$ cat src/rtl/hd44780_pkg.sv
// Shared FSM encoding and default phase lengths for the HD44780 bus writer.
package hd44780_pkg;

  typedef enum logic [2:0] {
    ST_IDLE  = 3'd0,
    ST_SETUP = 3'd1,
    ST_EHIGH = 3'd2,
    ST_HOLD  = 3'd3,
    ST_PAD   = 3'd4
  } state_t;

  // HD44780 write-cycle timing in nanoseconds, plus the system clock period.
  localparam int H4NS_CLK_PERIOD = 20;
  localparam int H4NS_TAS        = 60;
  localparam int H4NS_PWEH       = 440;
  localparam int H4NS_TAH        = 20;
  localparam int H4NS_PAD        = 440;

  // Round a duration up to whole clocks, never below one clock.
  function automatic int ns_to_ticks(input int ns);
    int t;
    t = (ns + H4NS_CLK_PERIOD - 1) / H4NS_CLK_PERIOD;
    return (t < 1) ? 1 : t;
  endfunction

  function automatic int max4(input int a, input int b, input int c, input int d);
    int m;
    m = a;
    if (b > m) m = b;
    if (c > m) m = c;
    if (d > m) m = d;
    return m;
  endfunction

  localparam int DEF_TICKS_TAS  = ns_to_ticks(H4NS_TAS);
  localparam int DEF_TICKS_PWEH = ns_to_ticks(H4NS_PWEH);
  localparam int DEF_TICKS_TAH  = ns_to_ticks(H4NS_TAH);
  localparam int DEF_TICKS_PAD  = ns_to_ticks(H4NS_PAD);

endpackage

$ cat src/rtl/hd44780_bus_writer_phase_timer.sv
// Phase down-counter: load a length, count down, flag the final clock of the phase.
module hd44780_phase_timer #(
  parameter int WIDTH = 5
) (
  input  logic             CLK_I,
  input  logic             RST_I,
  input  logic             load,
  input  logic [WIDTH-1:0] load_val,
  output logic             done
);

  logic [WIDTH-1:0] cnt;

  // Load on phase entry, otherwise decrement and park at zero.
  always_ff @(posedge CLK_I or negedge RST_I) begin
    if (!RST_I) begin
      cnt <= '0;
    end else if (load) begin
      cnt <= load_val;
    end else if (cnt != '0) begin
      cnt <= cnt - 1'b1;
    end
  end

  // A phase of N clocks ends on the edge where the count still reads 1.
  assign done = (cnt == WIDTH'(1));

endmodule

$ cat src/rtl/hd44780_bus_writer.sv
// HD44780 write-cycle sequencer: drives RS/data, pulses E, one or two nybbles per request.
//
// state    | meaning
// ---------+--------------------------------------------------
// ST_IDLE  | waiting for STB_I, outputs hold last values
// ST_SETUP | RS/data valid, E low (address setup)
// ST_EHIGH | selected E lines high
// ST_HOLD  | E low, RS/data held (hold time)
// ST_PAD   | idle gap before next nybble or completion
module hd44780_bus_writer
  import hd44780_pkg::*;
#(
  parameter int BUS_WIDTH  = 4,
  parameter int NUM_E      = 1,
  parameter int TICKS_TAS  = DEF_TICKS_TAS,
  parameter int TICKS_PWEH = DEF_TICKS_PWEH,
  parameter int TICKS_TAH  = DEF_TICKS_TAH,
  parameter int TICKS_PAD  = DEF_TICKS_PAD
) (
  input  logic                 CLK_I,
  input  logic                 RST_I,
  input  logic                 STB_I,
  input  logic                 i_rs,
  input  logic [7:0]           i_data,
  input  logic                 i_nyb_only,
  input  logic [NUM_E-1:0]     i_e_sel,
  output logic                 o_busy,
  output logic                 o_ack,
  output logic [BUS_WIDTH-1:0] o_lcd_data,
  output logic                 o_rs,
  output logic [NUM_E-1:0]     o_e
);

  localparam int CW = $clog2(max4(TICKS_TAS, TICKS_PWEH, TICKS_TAH, TICKS_PAD)) + 1;
  localparam logic [CW-1:0] LD_TAS  = CW'(TICKS_TAS);
  localparam logic [CW-1:0] LD_PWEH = CW'(TICKS_PWEH);
  localparam logic [CW-1:0] LD_TAH  = CW'(TICKS_TAH);
  localparam logic [CW-1:0] LD_PAD  = CW'(TICKS_PAD);

  state_t               state_q, state_d;
  logic                 busy_d, ack_d, rs_d;
  logic [BUS_WIDTH-1:0] data_d;
  logic [NUM_E-1:0]     e_d;
  logic                 pend_q, pend_d;
  logic [BUS_WIDTH-1:0] lo_q, lo_d;
  logic [NUM_E-1:0]     sel_q, sel_d;
  logic                 t_load, t_done;
  logic [CW-1:0]        t_val;

  hd44780_phase_timer #(.WIDTH(CW)) u_timer (
    .CLK_I    (CLK_I),
    .RST_I    (RST_I),
    .load     (t_load),
    .load_val (t_val),
    .done     (t_done)
  );

  // State and every output are registered together so pins never see input glitches.
  always_ff @(posedge CLK_I or negedge RST_I) begin
    if (!RST_I) begin
      state_q    <= ST_IDLE;
      o_busy     <= 1'b0;
      o_ack      <= 1'b0;
      o_rs       <= 1'b0;
      o_lcd_data <= '0;
      o_e        <= '0;
      pend_q     <= 1'b0;
      lo_q       <= '0;
      sel_q      <= '0;
    end else begin
      state_q    <= state_d;
      o_busy     <= busy_d;
      o_ack      <= ack_d;
      o_rs       <= rs_d;
      o_lcd_data <= data_d;
      o_e        <= e_d;
      pend_q     <= pend_d;
      lo_q       <= lo_d;
      sel_q      <= sel_d;
    end
  end

  // Next-state, next-output and timer-load decisions.
  always_comb begin
    state_d = state_q;
    busy_d  = o_busy;
    ack_d   = 1'b0;
    rs_d    = o_rs;
    data_d  = o_lcd_data;
    e_d     = o_e;
    pend_d  = pend_q;
    lo_d    = lo_q;
    sel_d   = sel_q;
    t_load  = 1'b0;
    t_val   = '0;
    case (state_q)
      ST_IDLE: begin
        if (STB_I) begin
          state_d = ST_SETUP;
          busy_d  = 1'b1;
          rs_d    = i_rs;
          // In 4-bit mode this is the high nybble; in 8-bit mode the full byte.
          data_d  = i_data[7 -: BUS_WIDTH];
          lo_d    = i_data[BUS_WIDTH-1:0];
          pend_d  = (BUS_WIDTH == 4) && !i_nyb_only;
          sel_d   = i_e_sel;
          t_load  = 1'b1;
          t_val   = LD_TAS;
        end
      end
      ST_SETUP: begin
        if (t_done) begin
          state_d = ST_EHIGH;
          e_d     = sel_q;
          t_load  = 1'b1;
          t_val   = LD_PWEH;
        end
      end
      ST_EHIGH: begin
        if (t_done) begin
          state_d = ST_HOLD;
          e_d     = '0;
          t_load  = 1'b1;
          t_val   = LD_TAH;
        end
      end
      ST_HOLD: begin
        if (t_done) begin
          state_d = ST_PAD;
          t_load  = 1'b1;
          t_val   = LD_PAD;
        end
      end
      ST_PAD: begin
        if (t_done) begin
          if (pend_q) begin
            state_d = ST_SETUP;
            data_d  = lo_q;
            pend_d  = 1'b0;
            t_load  = 1'b1;
            t_val   = LD_TAS;
          end else begin
            state_d = ST_IDLE;
            busy_d  = 1'b0;
            ack_d   = 1'b1;
          end
        end
      end
      default: state_d = ST_IDLE;
    endcase
  end

endmodule

$ cat config.mk
export PLATFORM = asap7
export DESIGN_NAME = hd44780_bus_writer
export DESIGN_NICKNAME = d
export VERILOG_FILES = /design/src/rtl/hd44780_pkg.sv /design/src/rtl/hd44780_bus_writer_phase_timer.sv /design/src/rtl/hd44780_bus_writer.sv
export SDC_FILE = /design/constraint.sdc
export NUM_CORES = 1
export LEC_CHECK = 0
export BUFFER_PORTS_ARGS = -buffer_cell BUFx2_ASAP7_75t_R
export CAP_MARGIN = 25
export CORE_MARGIN = 1
export CORE_UTILIZATION = 35
export CORNER = WC
export DETAILED_ROUTE_END_ITERATION = 8
export GPL_TIMING_DRIVEN = 0
export PLACE_DENSITY = 0.57
export RECOVER_POWER = 100
export SETUP_SLACK_MARGIN = 5.0
export SYNTH_ARGS = -nofsm -noshare
export SYNTH_HDL_FRONTEND = slang
export SYNTH_SLANG_ARGS = --single-unit
$ cat constraint.sdc
# times in ps, capacitances in fF
create_clock -name CLK_I -period 372 [get_ports CLK_I]
set_clock_uncertainty 5 [all_clocks]
set_input_delay 18.6 -clock CLK_I [delete_from_list [all_inputs] [get_ports CLK_I]]
set_output_delay 18.6 -clock CLK_I [all_outputs]
set_load 5 [all_outputs]
$ cat asap7_excerpts/config.mk
# From asap7/config.mk (excerpt)
# A value set with ?= is a default, which the design's own settings replace.
export DONT_USE_CELLS          = *x1p*_ASAP7* *xp*_ASAP7*
export DONT_USE_CELLS          += SDF* ICG*
export PLACE_DENSITY ?= 0.60
export MIN_ROUTING_LAYER       ?= M2
export MIN_CLK_ROUTING_LAYER   ?= M4
export MAX_ROUTING_LAYER       ?= M7
$ cat asap7_excerpts/tech.lef
# From asap7/lef/asap7_tech_1x_201209.lef (excerpt)
LAYER M2
  TYPE ROUTING ;
  DIRECTION HORIZONTAL ;
  WIDTH 0.018 ;
  PITCH 0.045 0.036 ;
END M2
LAYER M3
  TYPE ROUTING ;
  DIRECTION VERTICAL ;
  PITCH 0.036 ;
  WIDTH 0.018 ;
END M3
LAYER M4
  TYPE ROUTING ;
  DIRECTION HORIZONTAL ;
  PITCH 0.048 ;
  WIDTH 0.024 ;
END M4
LAYER M5
  TYPE ROUTING ;
  DIRECTION VERTICAL ;
  PITCH 0.048 ;
  WIDTH 0.024 ;
END M5
LAYER M6
  TYPE ROUTING ;
  DIRECTION HORIZONTAL ;
  PITCH 0.064 ;
  WIDTH 0.032 ;
END M6
LAYER M7
  TYPE ROUTING ;
  DIRECTION VERTICAL ;
  PITCH 0.064 ;
  WIDTH 0.032 ;
  TYPE ROUTING ;
  DIRECTION VERTICAL ;
END M7
# From asap7/lef/asap7sc7p5t_28_R_1x_220121a.lef (excerpt)
SITE asap7sc7p5t
  CLASS CORE ;
  SIZE 0.054 BY 0.270 ;
END asap7sc7p5t
$ cat asap7_excerpts/setRC.tcl
# From asap7/setRC.tcl (excerpt)
# Resistance in kohm and capacitance in fF, per um of wire. Final timing uses extracted values instead.
set_layer_rc -layer M2 -resistance 4.62311E-02 -capacitance 1.84542E-01
set_layer_rc -layer M3 -resistance 3.63251E-02 -capacitance 1.53955E-01
set_layer_rc -layer M4 -resistance 2.03083E-02 -capacitance 1.89434E-01
set_layer_rc -layer M5 -resistance 1.93005E-02 -capacitance 1.71593E-01
set_layer_rc -layer M6 -resistance 1.18619E-02 -capacitance 1.76146E-01
set_layer_rc -layer M7 -resistance 1.25311E-02 -capacitance 1.47030E-01
set_wire_rc -signal -resistance 3.23151E-02 -capacitance 1.73323E-01
set_wire_rc -clock -resistance 5.13971E-02 -capacitance 1.44549E-01
$ cat asap7_excerpts/cells.lib
/* Excerpt of the cell library that the flow read, with its values unchanged. Cells: for some kinds
   of gate, the type with the most instances after synthesis (run 1). Some cells of the worst setup
   path after layout (run 1) are included. Delay tables are given for some arcs of that path. All
   files have the units and conditions of the first. Other cells, attributes and tables are omitted.
   */
/* asap7/lib/NLDM/asap7sc7p5t_AO_RVT_SS_nldm_211120.lib.gz */
library (asap7sc7p5t_AO_RVT_SS_nldm_211120) {
  delay_model : table_lookup;
  capacitive_load_unit (1,ff);
  leakage_power_unit : "1pW";
  time_unit : "1ps";
  voltage_unit : "1V";
  input_threshold_pct_fall : 50;
  input_threshold_pct_rise : 50;
  nom_temperature : 100;
  nom_voltage : 0.63;
  output_threshold_pct_fall : 50;
  output_threshold_pct_rise : 50;
  slew_lower_threshold_pct_fall : 10;
  slew_lower_threshold_pct_rise : 10;
  slew_upper_threshold_pct_fall : 90;
  slew_upper_threshold_pct_rise : 90;
  operating_conditions (PVT_0P63V_100C) {
    process : 1;
    temperature : 100;
    voltage : 0.63;
  }
  cell (AO21x1_ASAP7_75t_R) {
    area : 0.08748;
    leakage_power () {
      value : 1595.57;
    }
    pin (Y) {
      direction : output;
      function : "(A1 * A2) + (B)";
    }
    pin (A1) {
      direction : input;
      capacitance : 0.514506;
    }
    pin (A2) {
      direction : input;
      capacitance : 0.528252;
    }
    pin (B) {
      direction : input;
      capacitance : 0.529141;
    }
  }
}
/* asap7/lib/NLDM/asap7sc7p5t_INVBUF_RVT_SS_nldm_220122.lib.gz */
library (asap7sc7p5t_INVBUF_RVT_SS_nldm_211120) {
  cell (INVx1_ASAP7_75t_R) {
    area : 0.04374;
    leakage_power () {
      value : 707.158;
    }
    pin (Y) {
      direction : output;
      function : "!A";
    }
    pin (A) {
      direction : input;
      capacitance : 0.578766;
    }
  }
}
/* asap7/lib/NLDM/asap7sc7p5t_OA_RVT_SS_nldm_211120.lib.gz */
library (asap7sc7p5t_OA_RVT_SS_nldm_211120) {
  lu_table_template (delay_template_7x7_x1) {
    variable_1 : input_net_transition;
    variable_2 : total_output_net_capacitance;
  }
  cell (OA211x2_ASAP7_75t_R) {
    area : 0.11664;
    pin (Y) {
      direction : output;
      function : "(A1 * B * C) + (A2 * B * C)";
      timing () {
        related_pin : "A2";
        timing_sense : positive_unate;
        timing_type : combinational;
        cell_fall (delay_template_7x7_x1) {
          index_1 ("5, 10, 20, 40, 80, 160, 320");
          index_2 ("1.44, 2.88, 5.76, 11.52, 23.04, 46.08, 92.16");
          values ( \
            "48.666, 54.7872, 64.5092, 80.645, 109.886, 166.202, 278.06", \
            "50.0065, 56.1222, 65.7965, 82.0525, 111.264, 167.607, 279.45", \
            "52.4528, 58.554, 68.2722, 84.5117, 113.744, 170.089, 281.951", \
            "58.2497, 64.3504, 74.0541, 90.2688, 119.549, 175.933, 287.756", \
            "70.5449, 76.6304, 86.3603, 102.518, 131.786, 188.052, 299.871", \
            "88.66, 95.2225, 105.325, 122.179, 151.641, 207.836, 319.654", \
            "113.472, 120.685, 131.54, 148.657, 179.026, 235.326, 346.927" \
          );
        }
      }
    }
    pin (A1) {
      direction : input;
      capacitance : 0.452518;
    }
    pin (A2) {
      direction : input;
      capacitance : 0.481403;
    }
    pin (B) {
      direction : input;
      capacitance : 0.364942;
    }
    pin (C) {
      direction : input;
      capacitance : 0.375156;
    }
  }
}
/* asap7/lib/NLDM/asap7sc7p5t_SEQ_RVT_SS_nldm_220123.lib */
library (asap7sc7p5t_SEQ_RVT_SS_nldm_220123) {
  lu_table_template (delay_template_7x7) {
    variable_1 : input_net_transition;
    variable_2 : total_output_net_capacitance;
  }
  cell (DFFASRHQNx1_ASAP7_75t_R) {
    area : 0.37908;
    leakage_power () {
      value : 4004.39;
    }
    pin (QN) {
      direction : output;
      function : "IQN";
      timing () {
        related_pin : "CLK";
        timing_sense : non_unate;
        timing_type : rising_edge;
        cell_fall (delay_template_7x7) {
          index_1 ("5, 10, 20, 40, 80, 160, 320");
          index_2 ("0.72, 1.44, 2.88, 5.76, 11.52, 23.04, 46.08");
          values ( \
            "80.3453, 89.6984, 103.894, 124.444, 157.11, 215.258, 327.35", \
            "82.1774, 91.5516, 105.75, 126.286, 158.988, 217.08, 329.112", \
            "85.879, 95.2297, 109.433, 129.978, 162.66, 220.817, 332.963", \
            "92.7843, 102.134, 116.347, 136.878, 169.595, 227.733, 339.94", \
            "103.8, 113.186, 127.4, 147.952, 180.674, 238.76, 350.848", \
            "119.48, 128.851, 143.06, 163.615, 196.357, 254.443, 366.515", \
            "141.763, 151.05, 165.217, 185.76, 218.484, 276.574, 388.898" \
          );
        }
      }
    }
    pin (CLK) {
      direction : input;
      capacitance : 0.433982;
    }
    pin (D) {
      direction : input;
      capacitance : 0.527811;
    }
    pin (RESETN) {
      direction : input;
      capacitance : 0.704025;
    }
    pin (SETN) {
      direction : input;
      capacitance : 1.02641;
    }
    ff (IQN,IQNN) {
      clear : "!SETN";
      clocked_on : "CLK";
      next_state : "!D";
      preset : "!RESETN";
    }
  }
}
/* asap7/lib/NLDM/asap7sc7p5t_SIMPLE_RVT_SS_nldm_211120.lib.gz */
library (asap7sc7p5t_SIMPLE_RVT_SS_nldm_211120) {
  lu_table_template (delay_template_7x7_x1) {
    variable_1 : input_net_transition;
    variable_2 : total_output_net_capacitance;
  }
  cell (AND3x4_ASAP7_75t_R) {
    area : 0.20412;
    pin (Y) {
      direction : output;
      function : "(A * B * C)";
      timing () {
        related_pin : "C";
        timing_sense : positive_unate;
        timing_type : combinational;
        cell_fall (delay_template_7x7_x1) {
          index_1 ("5, 10, 20, 40, 80, 160, 320");
          index_2 ("2.88, 5.76, 11.52, 23.04, 46.08, 92.16, 184.32");
          values ( \
            "41.2876, 46.6599, 55.3686, 70.591, 99.2519, 155.596, 267.757", \
            "42.8995, 48.2818, 57.0097, 72.2338, 100.897, 157.248, 269.406", \
            "46.3359, 51.6842, 60.4731, 75.6961, 104.365, 160.736, 272.905", \
            "53.8225, 59.1968, 67.981, 83.2227, 111.91, 168.284, 280.435", \
            "67.8946, 73.3061, 82.0741, 97.2806, 126.02, 182.314, 294.459", \
            "89.5491, 95.4752, 104.878, 120.428, 149.182, 205.521, 317.645", \
            "119.12, 125.704, 136.101, 152.304, 181.208, 237.491, 349.579" \
          );
        }
      }
    }
    pin (A) {
      direction : input;
      capacitance : 0.929651;
    }
    pin (B) {
      direction : input;
      capacitance : 0.88764;
    }
    pin (C) {
      direction : input;
      capacitance : 0.919501;
    }
  }
}
* The excerpt's cells in the synthesized netlist (run 1)
** Cells by type
- DFFASRHQNx1 :: count 23, total area 8.719 um^2
- INVx1 :: count 18, total area 0.787 um^2
- AO21x1 :: count 12, total area 1.050 um^2
- OA211x2 :: count 11, total area 1.283 um^2
- AND3x4 :: count 1, total area 0.204 um^2
- types not in the excerpt (25) :: count 65, total area 6.867 um^2
- total :: count 130, total area 18.910 um^2

* Worst setup path after layout (run 1), arc by arc
Extracted parasitics: loads include the wires, and delays are computed at the effective capacitance, not at the whole load.
** Launch
- Path kind :: register -> register
- Launch clock arrival :: 71.4 ps
** Arcs
- DFFASRHQNx1 :: arc CLK->QN, edges rise->fall, input wire delay 0.0 ps, input slew 60.1 ps, output load 2.50 fF, cell delay 118.1 ps, arrival at the output 189.5 ps
- AND4x2 :: arc D->Y, edges fall->fall, input wire delay 0.2 ps, input slew 56.7 ps, output load 3.52 fF, cell delay 50.7 ps, arrival at the output 240.4 ps
- AND3x4 :: arc C->Y, edges fall->fall, input wire delay 0.3 ps, input slew 25.6 ps, output load 3.80 fF, cell delay 50.0 ps, arrival at the output 290.7 ps
- OA211x2 :: arc A2->Y, edges fall->fall, input wire delay 0.3 ps, input slew 21.2 ps, output load 2.49 fF, cell delay 57.1 ps, arrival at the output 348.1 ps
- OA211x2 :: arc C->Y, edges fall->fall, input wire delay 0.3 ps, input slew 29.9 ps, output load 1.20 fF, cell delay 62.9 ps, arrival at the output 411.4 ps
- AOI21x1 :: arc B->Y, edges fall->rise, input wire delay 0.1 ps, input slew 22.7 ps, output load 0.57 fF, cell delay 19.1 ps, arrival at the output 430.6 ps
** At the end point
- Arrival time :: 430.6 ps
- Data required time :: 412.9 ps
- Slack :: -17.7 ps

==> results.yml, run 1 <==
logic_synthesis:
  synth_top_area_share_pct: 46.11
  syn-instance-count: 130
  synth_warnings: 1
  syn_area_per_cell_sq_um: 0.1455
  syn-cell-area_sq_um: 18.91
  ys_types: 30
  ys_top_cells_by_area: "DFFASRHQNx1 (46%), OA211x2 (6.8%), AO21x1 (5.6%)"
  synth-seq-cells: 23
  synth_seq_area_share_pct: 46.11
  yosysTopAreaCell: "DFFASRHQNx1"
placed_design:
  io_buffers: 21
  dp_hpwl_um: 254.7
  place_area_sq_um: 23.07
  place_congestion: 0.4981
floorplan:
  die_h_um: 9.350
  fp.dieArea_sq_um: 87.42
  pin_count: 22
  fp-row-count: 26
  core_area_sq_um: 51.18
  dieWidth_um: 9.350
  start_util_pct: 36.95
clock_network:
  max-clock-path-buffers: 2
  numCtsBuffers: 3
  clk_pin_slew_ps: 62
  htreeDepth: 1
  cts_sinks: 23
  root_buffer: "BUFx2"
  cts_tree: "built"
  clkLatencyLatePin_ps: 72
worst_setup_path:
  cp_cell_sequence: "AND4x2 > AND3x4 > OA211x2 > OA211x2 > AOI21x1"
  cp-end-kind: "flop"
  path_class: "reg -> reg"
  slowest_delay_ps: 118
  cp_common_cell: "OA211x2"
  cp-start-kind: "flop"
  crit_family: "compound AO/OA/AOI/OAI gates"
  slowest_stage: "DFFASRHQNx1"
  arrival_ps: 431
  cp_num_buf_inv: 0
  cp.required_ps: 413
  worstPathMaxFanout: 5
power:
  p_leak_nw: 371.3
  switching_share_pct: 26.60
  ir_worst_vdd_v: 0.001000
  p_int_mw: 0.05745
  comb_power_share_pct: 9.6
  power_density_nw_per_um2: 2886
  p_clk_share_pct: 41.5
  seqPwrFrac_pct: 48.9
  p_switching_mw: 0.02095
final_layout:
  n_antenna_cell: 0
  drive_gt1_share_pct: 49.32
  design_area_sq_um: 27.29
  syn_to_final_growth_pct: 44.34
  fillerInstances: 280
  fin_util_pct: 53.33
  nets: 234
global_route:
  m3_usage_pct: 10.80
  grt_max_degree: 24
  grt_pass1_wl_um: 641
  grt_use_total_pct: 5.572
  use_m4_pct: 1.406
  first_global_vias: 1469
  grt.overflow.total: 0
  grtUsagem2_pct: 12.65
  busiest_layer: "M2"
timing:
  setup_viol: 9
  max_freq_ghz: 2.566
  layout_min_cycle_time_ps: 389.7
  maxSlewViolCount: 0
  rsz0062_at_grt: "yes"
  timing.final.ws_setup_ps: -17.69
  worstMarginPinSlew_ps: 152.0
  finalCritPeriodShare_pct: 104.8
  hold_viol: 0
  slew_headroom_pct: 52.50
route:
  drc_errors: 0
  drt_iter0_drc: 10
  routedWlPerCell_um: 1.373
  vias: 1493
  via_per_inst: 5.509
  drtAntennaViolNets: 0
  dr.pass1.iters: 3
  routed_wl_um: 372
outcome:
  violations: "negative setup slack"
  status: "finished with violations"
hold_path:
  hold_path.class: "in -> reg"
job:
  maxCapViolations: 0
-- Yosys cell counts --
library cell  count
AND3x1            3
AO33x2            1
BUFx3             2
NAND3x1           2
AO21x2            1
NOR2x1            6
XNOR2x2           1
OA22x2            2
TIEHIx1           1
OR4x1             1
BUFx6f            4
AO22x1            1
NAND2x1          10
BUFx2             2
AND4x2            1
INVx1            18
INVx2             1
AO32x1            2
OR3x1             6
AND2x2            5
NAND3x2           1
OAI21x1           2
OA211x2          11
AOI21x1           5
AND4x1            2
OA21x2            2
OR4x2             1
AO21x1           12
DFFASRHQNx1      23
AND3x4            1
-- routing by layer --
layer  vias up  wire, um
M1         598         -
M2         808       151
M3          72       179
M4          15        24
M5           0        17
M6           0         0
M7           -         0
-- cell type report --
class                           instances  area (sq um)  share of cell area [%]
Sequential cell                        23         8.719                   31.94
Multi-Input combinational cell         79         8.704                   31.89
Timing Repair Buffer                   67         5.453                   19.98
Tap cell                               52         1.516                   5.556
Tie cell                               23         1.006                   3.686
Inverter                               19        0.9185                   3.365
Buffer                                  4        0.5540                   2.030
Clock buffer                            4        0.4228                   1.549
-- tightest hold or removal path, cell delays in order --
cell and delay [ps]:
BUFx2 19, BUFx2 23, BUFx2 23, INVx1 9, AO21x1 29
-- metrics by stage --
stage                     power (mW)  hold WS [ps]  worst slack (ps)  TNS, ps  std cells
final                        0.07877         9.367            -17.69   -120.7        271
after global routing         0.08177         4.830            -23.07   -174.4        271
after CTS                    0.07944         7.527            -23.26   -152.0        265
after detailed placement     0.04478         47.84            -43.03   -300.5        225
after global placement       0.04476         48.31            -42.44   -308.5        225
after floorplan              0.04175        -14.65            -21.92   -113.5        152
-- cell usage in the layout (no fill, tap or decap), types with 3 or more instances in the layout --
| cell type | n |
|---|---|
| BUFx3 | 4 |
| INVx1 | 16 |
| NAND2x1 | 9 |
| OR3x1 | 6 |
| BUFx6f | 10 |
| BUFx2 | 59 |
| AND2x2 | 3 |
| AOI21x1 | 5 |
| AO21x1 | 12 |
| DFFASRHQNx1 | 23 |
| TIEHIx1 | 23 |
| OA211x2 | 11 |
| NOR2x1 | 6 |
-- sequential cells by signal, indices dropped and copies added, names as in the netlist --
| register | cells |
|---|---|
| u_timer.cnt | 6 |
| lo_q | 4 |
| o_lcd_data | 4 |
| state_q | 3 |
| o_ack | 1 |
| o_busy | 1 |
| o_e | 1 |
| o_rs | 1 |
| pend_q | 1 |
| sel_q | 1 |
-- final timing paths --
kind | startpoint | to | slack [ps] | cells after the start
max | u_timer.cnt[5]$_DFFE_PN0P_ | o_lcd_data[2]$_DFFE_PN0P_ | -18 | 5
min | i_nyb_only | pend_q$_DFFE_PN0P_ | 9 | 5
max reg2reg | u_timer.cnt[5]$_DFFE_PN0P_ | o_lcd_data[2]$_DFFE_PN0P_ | -18 | 5
min reg2reg | o_busy$_DFFE_PN0P_ | o_busy$_DFFE_PN0P_ | 78 | 1
max in group asynchronous | RST_I | u_timer.cnt[4]$_DFFE_PN0P_ | 298 | 4
min in group asynchronous | RST_I | o_lcd_data[1]$_DFFE_PN0P_ | 20 | 4
-- power groups by stage --
stage	Combinational [mW]	Clock, mW	Sequential [mW]
finish	0.00757	0.0327	0.0385
global route	0.00813	0.0351	0.0385
CTS	0.00756	0.0334	0.0385
detailed placement	0.00492	0	0.0399
global placement	0.00490	0	0.0399
floorplan	0.00189	0	0.0399
-- logic make-up (layout without fill, tap and decap cells) --
group	Yosys count	count (layout)	share of synthesized area, %
AOI/OAI and AO/OA	39	39	22.51
and+or+nand+nor	39	39	21.05
buffers and inverters	27	94	9.252
DFF	23	23	46.11
other	1	23	0.2313
xor gates and xnor gates	1	1	0.8481
-- what timing repair did --
item / CTS / global route
gates cloned: 0 / 1
endpoints found under the hold margin: 34 / 0
setup buffers: 21 / 5
setup endpoints to repair: 15 / 13
hold buffers: 19 / 0
gates resized for setup: 16 / 5
pin swaps: 27 / 11
Note: power is estimated with default switching activity, not from simulation.
==> run 2, diff against run 1 <==
PLACE_DENSITY = 0.68   (was 0.57)
==> results.yml, run 2 (synthesized netlist as in run 1, its figures left out) <==
outcome:
  status: "finished with violations"
  violations: "negative setup slack"
hold_path:
  hold_path.class: "in -> reg"
final_layout:
  fillerInstances: 274
  drive_gt1_share_pct: 48.39
  nets: 232
  fin_util_pct: 52.02
  final_common_cell: "BUFx2"
  reg.largest.list: "u_timer.cnt (6), lo_q (4), o_lcd_data (4)"
  layout_common_cells: "BUFx2 (63), DFFASRHQNx1 (23), TIEHIx1 (23)"
  syn_to_final_growth_pct: 40.79
  seq_area_sq_um: 8.719
  largest_reg_flops: 6
  n_antenna_cell: 0
  regMostFlops: "u_timer.cnt"
  multi_input_area_sq_um: 8.763
worst_setup_path:
  slowest_delay_ps: 126
  cp-start-kind: "flop"
  cp.required_ps: 443
  slowest_stage: "DFFASRHQNx1"
  cp_cell_sequence: "BUFx3 > INVx2 > OR4x2 > BUFx6f > AO33x2 > OA22x2"
  path_class: "reg -> reg"
  crit_family: "flip-flops"
  worstPathMaxFanout: 5
  cp-end-kind: "flop"
  arrival_ps: 466
  cp_num_buf_inv: 3
route:
  drtAntennaViolNets: 0
  wl_m3_um: 183
  drc_errors: 0
  drt_iter0_drc: 44
  routed-wl-m4_um: 23
  highest_layer: "M5"
  vias: 1507
  wirelength_m2_um: 137
  routedWlPerCell_um: 1.357
  via_per_inst: 5.602
  dr.pass1.iters: 2
  routed_wl_um: 365
clock_network:
  max-clock-path-buffers: 2
  htreeDepth: 1
  clk_pin_slew_ps: 66
  numCtsBuffers: 3
  cts_tree: "built"
  root_buffer: "BUFx2"
  clkLatencyLatePin_ps: 74
  cts_sinks: 23
power:
  ir_worst_vdd_v: 0.001063
  power_density_nw_per_um2: 2716
  p_leak_nw: 338.3
timing:
  layout_min_cycle_time_ps: 395.1
  maxSlewViolCount: 0
  timing.final.ws_setup_ps: -23.10
  finalCritPeriodShare_pct: 106.2
  max_freq_ghz: 2.531
  setup-tns-final_ps: -204.7
  setup_viol: 14
  hold_viol: 0
  slew_headroom_pct: 51.87
  rsz0062_at_grt: "yes"
  worstMarginPinSlew_ps: 154.0
job:
  maxCapViolations: 0
placed_design:
  io_buffers: 21
  place_congestion: 0.5164
  place_worst_setup_slack_ps: -43.37
  dp_hpwl_um: 240.2
global_route:
  grt_max_degree: 24
  grt_use_total_pct: 5.422
  grt_pass1_wl_um: 611
  first_global_vias: 1463
  grt.overflow.total: 0
floorplan:
  start_util_pct: 36.95
  core_area_sq_um: 51.18
  fp-row-count: 26
  dieWidth_um: 9.350
  pin_count: 22
  die_h_um: 9.350
  fp.dieArea_sq_um: 87.42
-- run 2: layer usage --
layer  track usage, %  up-vias
M7                  0        -
M6                  0        0
M5              3.084        0
M4             0.9845       18
M3              11.05       80
M2              11.32      816
M1                  -      593
-- run 2: cell type report --
type / instances / share of cell area [%]
Multi-Input combinational cell: 79 / 32.91
Sequential cell: 23 / 32.75
Timing Repair Buffer: 65 / 18.57
Tap cell: 52 / 5.696
Tie cell: 23 / 3.779
Inverter: 19 / 3.231
Buffer: 4 / 1.917
Clock buffer: 3 / 0.8215
Clock inverter: 1 / 0.3286
-- run 2: metrics by stage --
stage               hold slack [ps]  cell area (sq um)  power [mW]  instances
floorplan                    -14.65              20.02     0.04175        152
global placement              47.67              23.07     0.04476        225
detailed placement            47.83              23.07     0.04478        225
CTS                           6.143              26.27     0.07293        267
global route                  3.445              26.62     0.07506        269
finish                        6.820              26.62     0.07232        269
-- run 2: final timing paths --
| kind | from | endpoint | slack (ps) | cells after the start |
|---|---|---|---|---|
| hold reg to reg | o_busy$_DFFE_PN0P_ | o_busy$_DFFE_PN0P_ | 75 | 1 |
| setup reg to reg | state_q[1]$_DFFE_PN0P_ | u_timer.cnt[1]$_DFFE_PN0P_ | -23 | 6 |
| min in group asynchronous | RST_I | lo_q[3]$_DFFE_PN0P_ | 21 | 4 |
| hold / removal | i_rs | o_rs$_DFFE_PN0P_ | 7 | 4 |
| setup / recovery | state_q[1]$_DFFE_PN0P_ | u_timer.cnt[1]$_DFFE_PN0P_ | -23 | 6 |
| max in group asynchronous | RST_I | state_q[1]$_DFFE_PN0P_ | 294 | 4 |
-- run 2: repair_timing --
action	CTS	global route
setup endpoints to repair	15	16
hold endpoints to repair	34	0
gates resized for setup	3	5
gates cloned	0	1
pin swaps	15	15
setup buffers	20	4
hold buffers	19	0
-- run 2: report_power, final --
group | leakage [nW] | switching (mW) | total (mW) | internal, mW
clock | 4.24 | 0.0185 | 0.0262 | 0.00773
sequential | 54.2 | 0 | 0.0385 | 0.0384
combinational | 280 | 0.00368 | 0.00760 | 0.00364
total | 338 | 0.0222 | 0.0723 | 0.0498
-- run 2: worst min-delay path: stages --
cell and delay (ps):
BUFx2 23, BUFx2 26, AND2x2 28, AO21x1 26
==> run 3, diff against run 2 <==
PLACE_DENSITY = 0.66   (was 0.68)
clock period = 395 ps   (was 372 ps; I/O delays follow)
==> results.yml, run 3 (synthesized netlist as in run 1, its figures left out) <==
outcome:
  status: "finished with violations"
  violations: "negative setup slack"
timing:
  maxSlewViolCount: 0
  rsz0062_at_grt: "yes"
  slew_headroom_pct: 51.37
  finalCritPeriodShare_pct: 102.0
  setup_viol: 5
  hold_viol: 0
  worstMarginPinSlew_ps: 155.6
  hold_ws_ps: 5.235
  layout_min_cycle_time_ps: 403.0
  timing.final.ws_setup_ps: -8.031
  max_freq_ghz: 2.481
floorplan:
  pin_count: 22
  dieWidth_um: 9.350
  fp-row-count: 26
  fp.dieArea_sq_um: 87.42
  start_util_pct: 36.95
  die_h_um: 9.350
  core_area_sq_um: 51.18
clock_network:
  clkLatencyLatePin_ps: 76
  clk_pin_slew_ps: 69
  htreeDepth: 1
  cts_sinks: 23
  max-clock-path-buffers: 2
  numCtsBuffers: 3
  cts_tree: "built"
  root_buffer: "BUFx2"
final_layout:
  layout_common_cells: "BUFx2 (66), DFFASRHQNx1 (23), TIEHIx1 (23)"
  instances_no_fill: 271
  design_area_sq_um: 26.67
  nets: 234
  n_antenna_cell: 0
  drive_gt1_share_pct: 49.32
  final_common_cell: "BUFx2"
  fillerInstances: 271
  reg.largest.list: "u_timer.cnt (6), lo_q (4), o_lcd_data (4)"
  regMostFlops: "u_timer.cnt"
  syn_to_final_growth_pct: 41.02
  largest_reg_flops: 6
global_route:
  grt_max_degree: 24
  grt.overflow.total: 0
  grt_pass1_wl_um: 647
  grt_use_total_pct: 5.754
  first_global_vias: 1507
route:
  wl_m3_um: 201
  wirelength_m2_um: 142
  via_per_inst: 5.664
  drc_errors: 0
  drt_iter0_drc: 26
  routed_wl_um: 382
  drtAntennaViolNets: 0
  dr.pass1.iters: 4
  routed-wl-m4_um: 19
  vias: 1535
  routedWlPerCell_um: 1.410
worst_setup_path:
  cp-end-kind: "flop"
  path_class: "reg -> reg"
  worstPathMaxFanout: 6
  arrival_ps: 448
  cp.required_ps: 440
  cp-start-kind: "flop"
job:
  maxCapViolations: 0
power:
  p_clk_share_pct: 36.7
  comb_power_share_pct: 10.5
  ir_worst_vdd_v: 0.0009078
  p_switching_mw: 0.02149
  switching_share_pct: 31.25
  p_int_mw: 0.04693
  power_density_nw_per_um2: 2579
  seqPwrFrac_pct: 52.7
  p_leak_nw: 342.5
placed_design:
  place_congestion: 0.5328
  dp_hpwl_um: 258
  io_buffers: 21
  place_area_sq_um: 23.04
  placed_cells: 225
hold_path:
  hold_path.class: "in -> reg"
[run 3: layout make-up]
type	instances	area [sq um]	area share [%]
clock buffers	3	0.2187	0.8201
inverters	19	0.8894	3.335
flip-flops and latches	23	8.719	32.70
plain buffers	6	0.6124	2.296
multi-input cells	79	8.704	32.64
well taps	52	1.516	5.686
tie cells	23	1.006	3.773
repair buffers	65	4.913	18.43
clock inverters	1	0.08748	0.3280
[run 3: per-layer routing]
layer	vias to the layer above	share of wire, %	global-route usage, %
M7	-	0	0
M6	0	0	0
M5	0	5.0	2.790
M4	19	5.0	0.8439
M3	71	53	12.28
M2	848	37	11.98
M1	597	-	-
[run 3: metrics by stage]
step | total power [mW] | setup slack (ps) | TNS, ps | util (%)
4_1_cts | 0.06896 | -11.48 | -33.63 | 52.02
3_3_place_gp | 0.04214 | -23.09 | -144.1 | 45.01
3_5_place_dp | 0.04222 | -25.97 | -152.2 | 45.01
5_1_grt | 0.07105 | -15.78 | -94.23 | 52.11
2_1_floorplan | 0.03933 | 1.081 | 0 | -
6_report | 0.06876 | -8.031 | -26.95 | 52.11
[run 3: final timing paths]
path,from,cells past startpoint,endpoint,slack (ps)
max in group asynchronous,RST_I,4,state_q[2]$_DFFE_PN0P_,319
setup / recovery,state_q[1]$_DFFE_PN0P_,5,o_lcd_data[3]$_DFFE_PN0P_,-8
hold / removal,i_rs,4,o_rs$_DFFE_PN0P_,5
setup reg to reg,state_q[1]$_DFFE_PN0P_,5,o_lcd_data[3]$_DFFE_PN0P_,-8
hold reg to reg,o_busy$_DFFE_PN0P_,1,o_busy$_DFFE_PN0P_,77
min in group asynchronous,RST_I,4,lo_q[2]$_DFFE_PN0P_,20
[run 3: power by group through the flow]
| stage | clock, mW | sequential (mW) | combinational (mW) |
|---|---|---|---|
| global route | 0.0271 | 0.0363 | 0.00769 |
| floorplan | 0 | 0.0375 | 0.00179 |
| detailed placement | 0 | 0.0375 | 0.00468 |
| CTS | 0.0255 | 0.0363 | 0.00716 |
| global placement | 0 | 0.0375 | 0.00460 |
| finish | 0.0253 | 0.0363 | 0.00725 |
[run 3: repair_timing]
| action | in CTS | in global routing |
|---|---|---|
| hold buffers | 19 | 0 |
| cloned | 0 | 0 |
| pin swaps | 14 | 9 |
| resized for setup | 5 | 2 |
| setup buffers | 23 | 2 |
| hold endpoints to repair | 34 | 0 |
| setup endpoints to repair | 9 | 9 |
[run 3: critical path: stages (launching register included)]
cell and delay [ps]:
DFFASRHQNx1 137, AND2x2 56, AO21x1 36, OA211x2 62
OA211x2 63, AOI21x1 20
